$ cat src/rtl/preg_release_queue_pkg.sv
// Shared physical-register definitions for the commit-side release queue,
// reused by the freelist and rename logic.
package preg_release_queue_pkg;

  localparam int NUM_PREGS = 64;
  localparam int PREG_W    = $clog2(NUM_PREGS);
  localparam int REL_DEPTH = 8;

  typedef logic [PREG_W-1:0] preg_t;

  // Number of entries a release/return count encodes (3 is not a legal count).
  function automatic int unsigned cnt_to_int(input logic [1:0] n);
    return (n == 2'd3) ? 0 : int'(n);
  endfunction

endpackage

$ cat src/rtl/preg_release_queue_ring_buf.sv
// Dual-write/dual-read circular storage with head/tail/count. The caller
// guarantees room for writes and availability for reads.
module preg_ring_buf #(
  parameter int W     = 6,
  parameter int DEPTH = 8
) (
  input  logic                       clk,
  input  logic                       reset,
  input  logic [1:0]                 i_wr_num,
  input  logic [W-1:0]               i_wr_data1,
  input  logic [W-1:0]               i_wr_data2,
  input  logic [1:0]                 i_rd_num,
  output logic [W-1:0]               o_rd_data1,
  output logic [W-1:0]               o_rd_data2,
  output logic [$clog2(DEPTH):0]     o_count
);

  localparam int PTRW = $clog2(DEPTH);
  localparam int CW   = PTRW + 1;

  logic [W-1:0]    r_buf [DEPTH];
  logic [PTRW-1:0] r_head;
  logic [PTRW-1:0] r_tail;
  logic [CW-1:0]   r_count;
  logic [PTRW-1:0] w_head1;
  logic [PTRW-1:0] w_tail1;

  // DEPTH is a power of two, so pointer arithmetic wraps on its own.
  assign w_head1 = r_head + PTRW'(1);
  assign w_tail1 = r_tail + PTRW'(1);

  always_ff @(posedge clk) begin
    if (reset) begin
      r_head  <= '0;
      r_tail  <= '0;
      r_count <= '0;
    end else begin
      r_head  <= r_head + PTRW'(i_rd_num);
      r_tail  <= r_tail + PTRW'(i_wr_num);
      r_count <= r_count + CW'(i_wr_num) - CW'(i_rd_num);
    end
  end

  // Entry contents are don't-care until written, so storage is not reset.
  always_ff @(posedge clk) begin
    if (i_wr_num == 2'd1 || i_wr_num == 2'd2) r_buf[r_tail]  <= i_wr_data1;
    if (i_wr_num == 2'd2)                     r_buf[w_tail1] <= i_wr_data2;
  end

  assign o_rd_data1 = r_buf[r_head];
  assign o_rd_data2 = r_buf[w_head1];
  assign o_count    = r_count;

  a_count_le_depth: assert property (@(posedge clk) disable iff (reset)
    r_count <= CW'(DEPTH));

endmodule

$ cat src/rtl/preg_release_queue.sv
// Buffers committed physical-register frees and drains up to two per cycle
// into the freelist; flags double-frees and overflow as sticky errors.
module preg_release_queue
  import preg_release_queue_pkg::*;
#(
  parameter int NUM_PREGS = preg_release_queue_pkg::NUM_PREGS,
  parameter int DEPTH     = REL_DEPTH
) (
  input  logic                         clk,
  input  logic                         reset,
  input  logic [1:0]                   num_release,
  input  logic [$clog2(NUM_PREGS)-1:0] rel_preg1,
  input  logic [$clog2(NUM_PREGS)-1:0] rel_preg2,
  output logic [$clog2(DEPTH):0]       space,
  output logic [1:0]                   num_return,
  output logic [$clog2(NUM_PREGS)-1:0] ret_preg1,
  output logic [$clog2(NUM_PREGS)-1:0] ret_preg2,
  input  logic                         ret_ready,
  output logic                         ovf_err,
  output logic                         dfree_err
);

  localparam int PW = $clog2(NUM_PREGS);
  localparam int CW = $clog2(DEPTH) + 1;

  logic [NUM_PREGS-1:0] r_pending;
  logic                 r_ovf_err;
  logic                 r_dfree_err;

  logic [NUM_PREGS-1:0] w_pending_next;
  logic [CW-1:0]        w_count;
  logic [CW-1:0]        w_space;
  logic [1:0]           w_num_return;
  logic [1:0]           w_deq;
  logic [1:0]           w_enq;
  logic [PW-1:0]        w_ret1;
  logic [PW-1:0]        w_ret2;
  logic                 w_ovf_hit;
  logic                 w_dfree_hit;

  assign w_space      = CW'(DEPTH) - w_count;
  assign w_num_return = (w_count >= CW'(2)) ? 2'd2 : w_count[1:0];
  assign w_deq        = ret_ready ? w_num_return : 2'd0;

  // Room is judged on registered space only, keeping ret_ready off this path.
  assign w_ovf_hit = (num_release == 2'd3) ||
                     ((num_release != 2'd0) && (CW'(num_release) > w_space));

  always_comb begin
    w_dfree_hit = 1'b0;
    if (num_release == 2'd1 || num_release == 2'd2)
      w_dfree_hit = r_pending[rel_preg1];
    if (num_release == 2'd2)
      w_dfree_hit = w_dfree_hit || r_pending[rel_preg2] || (rel_preg1 == rel_preg2);
  end

  assign w_enq = (w_ovf_hit || w_dfree_hit) ? 2'd0 : num_release;

  // Clear returned pregs, then mark newly queued ones; they cannot overlap
  // because a re-release of a still-pending preg is rejected above.
  always_comb begin
    w_pending_next = r_pending;
    if (w_deq != 2'd0) w_pending_next[w_ret1] = 1'b0;
    if (w_deq == 2'd2) w_pending_next[w_ret2] = 1'b0;
    if (w_enq != 2'd0) w_pending_next[rel_preg1] = 1'b1;
    if (w_enq == 2'd2) w_pending_next[rel_preg2] = 1'b1;
  end

  always_ff @(posedge clk) begin
    if (reset) begin
      r_pending   <= '0;
      r_ovf_err   <= 1'b0;
      r_dfree_err <= 1'b0;
    end else begin
      r_pending   <= w_pending_next;
      r_ovf_err   <= r_ovf_err | w_ovf_hit;
      r_dfree_err <= r_dfree_err | w_dfree_hit;
    end
  end

  preg_ring_buf #(
    .W     (PW),
    .DEPTH (DEPTH)
  ) u_ring (
    .clk        (clk),
    .reset      (reset),
    .i_wr_num   (w_enq),
    .i_wr_data1 (rel_preg1),
    .i_wr_data2 (rel_preg2),
    .i_rd_num   (w_deq),
    .o_rd_data1 (w_ret1),
    .o_rd_data2 (w_ret2),
    .o_count    (w_count)
  );

  assign space      = w_space;
  assign num_return = w_num_return;
  assign ret_preg1  = w_ret1;
  assign ret_preg2  = w_ret2;
  assign ovf_err    = r_ovf_err;
  assign dfree_err  = r_dfree_err;

  a_pending_matches_count: assert property (@(posedge clk) disable iff (reset)
    $countones(r_pending) == int'(w_count));

endmodule

$ cat config.mk
export PLATFORM = asap7
export DESIGN_NAME = preg_release_queue
export DESIGN_NICKNAME = d
export VERILOG_FILES = /design/src/rtl/preg_release_queue_pkg.sv /design/src/rtl/preg_release_queue_ring_buf.sv /design/src/rtl/preg_release_queue.sv
export SDC_FILE = /design/constraint.sdc
export NUM_CORES = 1
export LEC_CHECK = 0
export ABC_AREA = 1
export BUFFER_PORTS_ARGS = -buffer_cell BUFx2_ASAP7_75t_R
export CORE_MARGIN = 1
export CORE_UTILIZATION = 50
export CORNER = TC
export DETAILED_ROUTE_END_ITERATION = 10
export PLACE_DENSITY = 0.68
export SLEW_MARGIN = 20
export SYNTH_ARGS = -nofsm -noshare
export SYNTH_HDL_FRONTEND = slang
export SYNTH_HIERARCHICAL = 1
export SYNTH_MINIMUM_KEEP_SIZE = 0
export SYNTH_SLANG_ARGS = --single-unit
$ cat constraint.sdc
# times in ps, capacitances in fF
create_clock -name clk -period 677 [get_ports clk]
set_clock_uncertainty 5 [all_clocks]
set_input_delay 33.85 -clock clk [delete_from_list [all_inputs] [get_ports clk]]
set_output_delay 33.85 -clock clk [all_outputs]
set_load 0.5 [all_outputs]
; Yosys cells after proc, flatten, opt, wreduce, memory -nomap -nowiden
; Memory sizes are Yosys's and may differ from the RTL's. A register that Yosys moved wholly into a read port is not among the register bits.
; Cells that the tools add are included.
[totals]
mem_bits_rw = 48
inputBits = 17
elab_cells = 79
mem_count = 1
regBits = 76
out_inout_bits = 20
latch_bits = 0
mem_bits_ro = 0
[memory_table]
columns = memory, depth, width, read_ports, rd_clocked_by_memory_dff, wr, line
row1 = u_ring.r_buf, 8, 6, 2, 1, 2, preg_release_queue_ring_buf.sv:21  ; logic [W-1:0] r_buf [DEPTH];
[op_classes]
n_addsub = 7
shift = 0
n_div = 0
bitwise_logic = 8
multipliers = 0
mux = 26
magnitude_cmp = 10
n_eq_ne = 7
reduce_logical = 14
[ops]
columns = op, n
row1 = $mux W64, 4
row2 = $and A64 B64 Y64, 2
row3 = $not A64 Y64, 2
row4 = $or A64 B64 Y64, 2
row5 = $lt A6 B7 Y1 const B, 4
row6 = $demux W1 S6, 4
row7 = $ge A6 B1 Y1 const B, 4
row8 = $bmux W1 S6, 2
row9 = $mux W1, 12
row10 = $eq A2 B2 Y1 const B, 4
row11 = $add A3 B1 Y3 const B, 2
row12 = $add A3 B2 Y3, 2
row13 = $eq A6 B6 Y1, 1
row14 = $logic_or A1 B1 Y1, 6
row15 = $mux W2, 3
row16 = $reduce_bool A2 Y1, 3
row17 = $logic_and A1 B1 Y1, 5
row18 = $add A4 B2 Y4, 1
row19 = $eq A2 B1 Y1 const B, 2
row20 = $ge A4 B2 Y1 const B, 1
row21 = $gt A2 B4 Y1, 1
row22 = $sub A4 B2 Y4, 1
row23 = $sub A4 B4 Y4 const A, 1
row24 = $mux W3, 1
row25 = $or A1 B1 Y1, 2

; Depth between registers and ports, before layout
; Gate-level depths: netlist (run 1).
[logic_depth]
word_depth = 13
ltp_mapped = 20
ltp_nobuf = 18

; Cells and area by module
; Netlist (run 1), hierarchy kept.
[modules_own_cells]
columns = mod, area_per_inst_um2, seq_area_each_um2, instances, cells_each
row1 = preg_release_queue, 113.564, 19.246, 1, 975
row2 = preg_ring_buf, 63.190, 16.913, 1, 532

; Worst setup path after synthesis (run 1)
; No wires, ideal clock.
[synth_path]
path_kind = register to register
startpoint = reg u_ring.r_count[0], in the netlist u_ring/o_count[0]
endpoint = reg u_ring.r_count[2], in the netlist u_ring/o_count[2]
required_time_ps = 651.7
setup_time_ps = 20.3
path_slack_ps = 138.4
synth_period_minus_slack_ps = 538.6
path_stages_with_launch = 17
n_path_buf = 1
arrival_ps = 513.2
path_cell_list = DFFHQNx1 INVx1 NOR2x1 AND2x2 XOR2x2 AO32x1 INVx1 NAND3x2 NOR2x2 BUFx3 INVx4 FAx1 INVx1 FAx1 INVx1 OR3x1 AND3x1
[synth_via]
elab_chain_cells = 8
elab_cells_between_ends = 11
classes_between = add/sub (3) / order compare (2) / mux (3) / reduce/logical (3)
[synth_rtl]
columns = item, line
row1 = start: declaration, preg_release_queue_ring_buf.sv:24  ; logic [CW-1:0] r_count;
row2 = start signal: assignment, preg_release_queue_ring_buf.sv:40  ; r_count <= r_count + CW'(i_wr_num) - CW'(i_rd_num);
row3 = $sub A4 B4 Y4, preg_release_queue.sv:41  ; assign w_space = CW'(DEPTH) - w_count;
row4 = via space[0], preg_release_queue.sv:14  ; output logic [$clog2(DEPTH):0] space,
row5 = $gt A2 B4 Y1, preg_release_queue.sv:47  ; ((num_release != 2'd0) && (CW'(num_release) > w_space));
row6 = $logic_and A1 B1 Y1, preg_release_queue.sv:47
row7 = $logic_or A1 B1 Y1, preg_release_queue.sv:46  ; assign w_ovf_hit = (num_release == 2'd3) ||
row8 = $logic_or A1 B1 Y1, preg_release_queue.sv:57  ; assign w_enq = (w_ovf_hit || w_dfree_hit) ? 2'd0 : num_release;
row9 = $mux W2, preg_release_queue.sv:57
row10 = via w_enq[1], preg_release_queue.sv:35  ; logic [1:0] w_enq;
row11 = $add A4 B2 Y4, preg_release_queue_ring_buf.sv:40
row12 = $sub A4 B2 Y4, preg_release_queue_ring_buf.sv:40
; The timed path passes the listed nets, and every way through them passes these cells.
; A chain may end at the register's enable or synchronous reset.

==> results of run 1 <==
-- tightest hold or removal path, cell delays in order --
cell and delay, ps:
BUFx2 15, BUFx2 33, NOR2x1 18, OAI21x1 9
-- Yosys cell counts, drive strengths merged --
| cell | number | area share [%] |
|---|---|---|
| AND2 | 48 | 2.5 |
| AND3 | 52 | 2.6 |
| AND4 | 1 | 0.058 |
| AND5 | 4 | 0.26 |
| AO21 | 4 | 0.20 |
| AO22 | 30 | 2.2 |
| AO31 | 5 | 0.66 |
| AO32 | 1 | 0.066 |
| AOI21 | 165 | 11 |
| AOI211 | 31 | 3.1 |
| AOI22 | 11 | 0.91 |
| BUF | 107 | 7.2 |
| DFFHQN | 124 | 20 |
| FA | 4 | 0.46 |
| INV | 190 | 4.9 |
| NAND2 | 177 | 8.9 |
| NAND3 | 79 | 7.2 |
| NOR2 | 201 | 10 |
| OA21 | 74 | 4.3 |
| OA211 | 62 | 4.1 |
| OAI21 | 90 | 5.9 |
| OR2 | 6 | 0.30 |
| OR3 | 23 | 1.1 |
| OR4 | 4 | 0.23 |
| XNOR2 | 8 | 0.73 |
| XOR2 | 6 | 0.54 |
-- cell usage in the layout, fill, tap and decap left out, types with 23 or more instances in the layout --
cell / count
AND2x2: 44
AND3x1: 51
AO22x1: 30
AOI211x1: 31
AOI21x1: 165
BUFx2: 48
DFFHQNx1: 124
INVx1: 175
NAND2x1: 174
NAND3x1: 78
NOR2x1: 194
OA211x2: 62
OA21x2: 74
OAI21x1: 90
OR3x1: 23
-- power by group through the flow --
stage | logic [mW] | clock network, mW | registers [mW]
global route | 0.715 | 0.298 | 0.342
floorplan | 0.608 | 0 | 0.339
detailed placement | 0.679 | 0 | 0.346
CTS | 0.683 | 0.291 | 0.339
global placement | 0.675 | 0 | 0.346
finish | 0.694 | 0.291 | 0.340
-- metal layers --
layer	routed length, um	GRT usage [%]	up-vias
M4	748	4.75	99
M7	0	0	-
M5	117	3.15	2
M1	-	-	4982
M2	1790	33.3	7604
M3	2320	26.5	1129
M6	0	0	0
-- metrics by stage --
step,instance area (sq um),setup slack (ps)
after global routing,180,43.0
after global placement,173,92.5
final,180,45.3
after detailed placement,173,80.8
after CTS,180,90.3
after floorplan,177,138
-- timing repair --
item                                    4_1_cts  5_1_grt
endpoints found under the setup margin        0        0
hold endpoints to repair                     41        1
hold buffers                                 12        1
-- registers in the layout, indices dropped and copies added (netlist names) --
| name | cells |
|---|---|
| u_ring/r_head | 3 |
| u_ring/o_count | 4 |
| ovf_err | 1 |
| dfree_err | 1 |
| r_pending | 64 |
| u_ring/r_tail | 3 |
| u_ring/r_buf | 48 |
-- layout make-up --
class / count / area, sq um / share of cell area (%)
Tap cell: 138 / 4.02 / 2.23
Inverter: 190 / 8.65 / 4.79
Timing Repair Buffer: 71 / 5.80 / 3.22
Clock buffer: 25 / 5.76 / 3.19
Clock inverter: 7 / 0.656 / 0.364
Sequential cell: 124 / 36.2 / 20.1
Multi-Input combinational cell: 1086 / 119 / 66.1
-- worst paths after layout --
kind / start / endpoint / slack (ps) / cells after the start
hold reg to reg: u_ring/r_buf[4][4] / u_ring/r_buf[4][4] / 50 / 1
hold / removal: rel_preg2[2] / u_ring/r_buf[0][2] / 3 / 4
setup reg to reg: u_ring/o_count[0] / u_ring/r_buf[5][3] / 45 / 13
setup / recovery: u_ring/o_count[0] / u_ring/r_buf[5][3] / 45 / 13
-- logic make-up (layout without fill, tap and decap cells) --
kind of cell / Yosys count / count (layout)
XOR/XNOR: 14 / 14
buffers and inverters: 297 / 293
adder cells (fa/ha/maj): 4 / 4
flip-flops: 124 / 124
AO/OA/AOI/OAI: 473 / 473
AND/OR/NAND/NOR: 595 / 595
==> flow_metrics.tcl, run 1 <==
set metrics [dict create \
    path_cells "INVx1 > NOR2x1 > AND2x2 > XOR2x2 > AO32x1 > INVx1 > NAND3x2 > NOR2x2 > BUFx10 > XOR2x2 > NAND2x1 > AND3x1 > AOI21x1" \
    power_frac_clock_pct 22.0 \
    routedWlPerCell_um 3.03 \
    worstMarginPinSlew_ps 209 \
    grt.total_usage_pct 13.9 \
    endpoint_kind "register" \
    cts_sinks 124 \
    drive_gt1_share_pct 22.6 \
    nets 1511 \
    fin_tns_setup_ps 0 \
    slew_viol_final 0 \
    grt_max_degree 66 \
    routed_wl_um 4970 \
    num_vias 13800 \
    final-hold-violation-count 0 \
    power_switching_mw 0.609 \
    initial_core_util_pct 50.6 \
    synth_adder_area_share_pct 0.462 \
    cts_made_buffers 17 \
    drt.antenna.violating_nets 0 \
    synth_seq_cells 124 \
    cts_max_path_buffers 2 \
    dpl.hpwl_um 3390 \
    rsz0062_at_grt "false" \
    min_path_type "input port to register" \
    drtIter0Drc 302 \
    die_w_um 20.8 \
    grt_pass1_vias 11800 \
    rows 69 \
    ys_types 40 \
    maxSlewHeadroom_pct 34.7 \
    fill_cells 1844 \
    post-cts-setup-buffer-count 0 \
    crit_fanout 65 \
    worst_path_largest_cell_delay_ps 75 \
    synth_xor_area_share_pct 1.27 \
    cp_data_required_time_ps 753 \
    final_util_pct 51.7 \
    path_class "register to register" \
    syn_area_per_cell_sq_um 0.117 \
    cpLargestDelayFamily "simple AND/OR/NAND/NOR gates" \
    period_minus_slack_ps 632 \
    start_kind "register" \
    ir_worst_vdd_v 0.00287 \
    max_clock_freq_mhz 1580 \
    p_seq_share_pct 25.6 \
    synth_compound_area_share_pct 32.3 \
    yosys.area_share.simple_pct 33.4 \
    arrival_ps 708 \
    syn_area_sq_um 177 \
    crit_buf_inv 3 \
    cts_tree "built" \
    status "finished, final reports clean" \
    syn-instance-count 1507 \
    gr-total-overflow 0 \
    combinationalPowerShare_pct 52.4 \
    swShare_pct 46.0 \
    yosysWarnings 33 \
    max_cap_violations 0 \
    gp_congestion 0.632 \
    final_cells 1641 \
    core_area_sq_um 349 \
    finalPower_mw 1.32 \
    area_growth_pct 2.02 \
    cts_max_level 4 \
    vias_per_cell 8.42 \
    root_buffer "BUFx4" \
    place_inst 1596 \
    antenna_cells 0 \
    worst_hold_slack_ps 3.33 \
    powerDensity_nw_per_um2 7350 \
    ys_seq_area_share_pct 20.5 \
    synth_comb_area_leader "simple AND/OR/NAND/NOR gates" \
    p_int_mw 0.716 \
    worstSkewPairLatency_ps 89 \
    cts_resized 0 \
    die_h_um 20.8 \
    cpMaxStageDelayCell "NAND2x1" \
    post-route-period-util_pct 93.3 \
    finalSetupViolCount 0 \
    clk_pin_slew_ps 16 \
    first_pass_iters 6 \
    dieArea_sq_um 433 \
    grt_pass1_wl_um 7220 \
    leakagePower_nw 153 \
    io_pins 37 \
    drc 0 \
    io_buffers 36 \
    syn-num-nets 1528 \
]
(Power assumes the default switching activity.)
==> inputs of run 2 (changes only) <==
Settings changed: RECOVER_POWER from default to 50.
==> run 2 against run 1 <==
Net effect:
- clock power barely moved
- critical path depth is the same
- first-iteration DRC count rose by 0.66%
- die area is the same
- combinational power is essentially flat
- register-to-register slack gained 4 ps
- fmax rose by 0.63%
- core utilization is essentially flat
- flip-flop and latch count stayed put
- hold slack better by 0.13 ps
- via count about the same
- critical path type unchanged
==> flow_metrics.tcl, run 2 (synthesis gave the netlist of run 1 again) <==
set metrics [dict create \
    min_path_cells 4 \
    max_cap_violations 0 \
    worstMarginPinSlew_ps 210 \
    cts_max_path_buffers 2 \
    gr-total-overflow 0 \
    post-cts-setup-buffer-count 0 \
    io_buffers 36 \
    clk_pin_slew_ps 16 \
    finalPower_mw 1.32 \
    nets 1511 \
    cts_made_buffers 17 \
    grt.total_usage_pct 13.9 \
    final_common_cell "NOR2x1" \
    drtIter0Drc 304 \
    post-route-period-util_pct 92.7 \
    power_switching_mw 0.609 \
    initial_core_util_pct 50.6 \
    period_minus_slack_ps 628 \
    max_flop_register "r_pending" \
    cpLargestDelayFamily "simple AND/OR/NAND/NOR gates" \
    hold_start "rel_preg2[2]" \
    arrival_ps 704 \
    power_frac_clock_pct 22.0 \
    powerDensity_nw_per_um2 7350 \
    cpMaxStageDelayCell "NAND2x1" \
    gp_congestion 0.632 \
    hold_buffers 12 \
    rsz0062_at_grt "false" \
    endpoint_kind "register" \
    die_h_um 20.8 \
    rows 69 \
    worstSkewPairLatency_ps 89 \
    root_buffer "BUFx4" \
    r2r_cells 13 \
    antenna_cells 0 \
    io_pins 37 \
    r2r_end "u_ring/r_buf[5][3]" \
    crit_buf_inv 3 \
    die_w_um 20.8 \
    cp_data_required_time_ps 753 \
    path_class "register to register" \
    core_area_sq_um 349 \
    maxSlewHeadroom_pct 34.2 \
    p_int_mw 0.715 \
    finalSetupViolCount 0 \
    cts_sinks 124 \
    p_seq_share_pct 25.6 \
    max_clock_freq_mhz 1590 \
    crit_fanout 65 \
    leakagePower_nw 153 \
    path_cells "INVx1 > NOR2x1 > AND2x2 > XOR2x2 > AO32x1 > INVx1 > NAND3x2 > NOR2x2 > BUFx10 > XOR2x2 > NAND2x1 > AND3x1 > AOI21x1" \
    grt_pass1_wl_um 7220 \
    swShare_pct 46.0 \
    cts_max_level 4 \
    dieArea_sq_um 433 \
    cts_tree "built" \
    dpl.hpwl_um 3390 \
    r2r-start "u_ring/o_count[0]" \
    drc 0 \
    drt.antenna.violating_nets 0 \
    status "finished, final reports clean" \
    rrSetupSlack_ps 49 \
    grt_pass1_vias 11800 \
    num_vias 13800 \
    first_pass_iters 6 \
    slew_viol_final 0 \
    cp.depth 13 \
    final-hold-violation-count 0 \
    cts_resized 0 \
    largest_reg_flops 64 \
    ir_worst_vdd_v 0.00287 \
    grt_max_degree 66 \
    worst_path_largest_cell_delay_ps 75 \
    routed_wl_um 4970 \
    drive_gt1_share_pct 22.4 \
    fin_tns_setup_ps 0 \
    min_to "u_ring/r_buf[0][2]" \
    area_growth_pct 1.99 \
    min_path_type "input port to register" \
    layout_common_cells "NOR2x1, INVx1, NAND2x1" \
    start_kind "register" \
    routedWlPerCell_um 3.03 \
    combinationalPowerShare_pct 52.4 \
    vias_per_cell 8.42 \
]
run 2: cell types whose count changed in the layout (fill, tap and decap cells not counted):
cell | before | now
INVx1 | 175 | 177
INVx2 | 9 | 8
INVx4 | 2 | 1
run 2: cell type report:
class / instances / area [sq um]
Clock buffer: 25 / 5.76
Sequential cell: 124 / 36.2
Multi-Input combinational cell: 1086 / 119
Clock inverter: 7 / 0.656
Timing Repair Buffer: 71 / 5.80
Fill cell: 1843 / 169
Tap cell: 138 / 4.02
Inverter: 190 / 8.59
run 2: through the flow:
stage	cell area [sq um]	utilization [%]	instances	worst slack [ps]	hold slack [ps]
final	180	51.6	1641	49.2	3.46
after CTS	180	51.6	1640	90.3	0.220
after detailed placement	173	49.5	1596	80.8	48.6
after global placement	173	49.5	1596	92.5	48.5
after global routing	180	51.6	1641	49.2	0.422
after floorplan	177	-	1507	138	23.6
run 2: worst max-delay path by stage:
stage                            from            endpoint  slack, ps
floorplan           u_ring/o_count[0]   u_ring/o_count[2]        138
global placement         rel_preg1[5]  u_ring/r_buf[5][1]         93
detailed placement       rel_preg2[0]  u_ring/r_buf[5][2]         81
CTS                 u_ring/o_count[0]  u_ring/r_buf[5][2]         90
global route        u_ring/o_count[0]  u_ring/r_buf[5][3]         49
finish              u_ring/o_count[0]  u_ring/r_buf[5][3]         49
run 2: tightest hold or removal path, stage by stage:
cell     delay, ps
BUFx2           15
BUFx2           33
NOR2x1          18
OAI21x1          9
run 2: power by group through the flow:
stage          Clock [mW]  Sequential (mW)  Combinational [mW]
6_report            0.291            0.339               0.694
3_3_place_gp            0            0.346               0.675
5_1_grt             0.298            0.342               0.715
2_1_floorplan           0            0.339               0.608
3_5_place_dp            0            0.346               0.679
4_1_cts             0.291            0.339               0.683
run 2: routing by layer:
layer	global-route usage, %	vias up	wire length, um
M1	-	4982	-
M2	33.3	7608	1810
M3	26.5	1117	2310
M4	4.75	102	733
M5	3.15	2	119
M6	0	0	0
M7	0	-	0
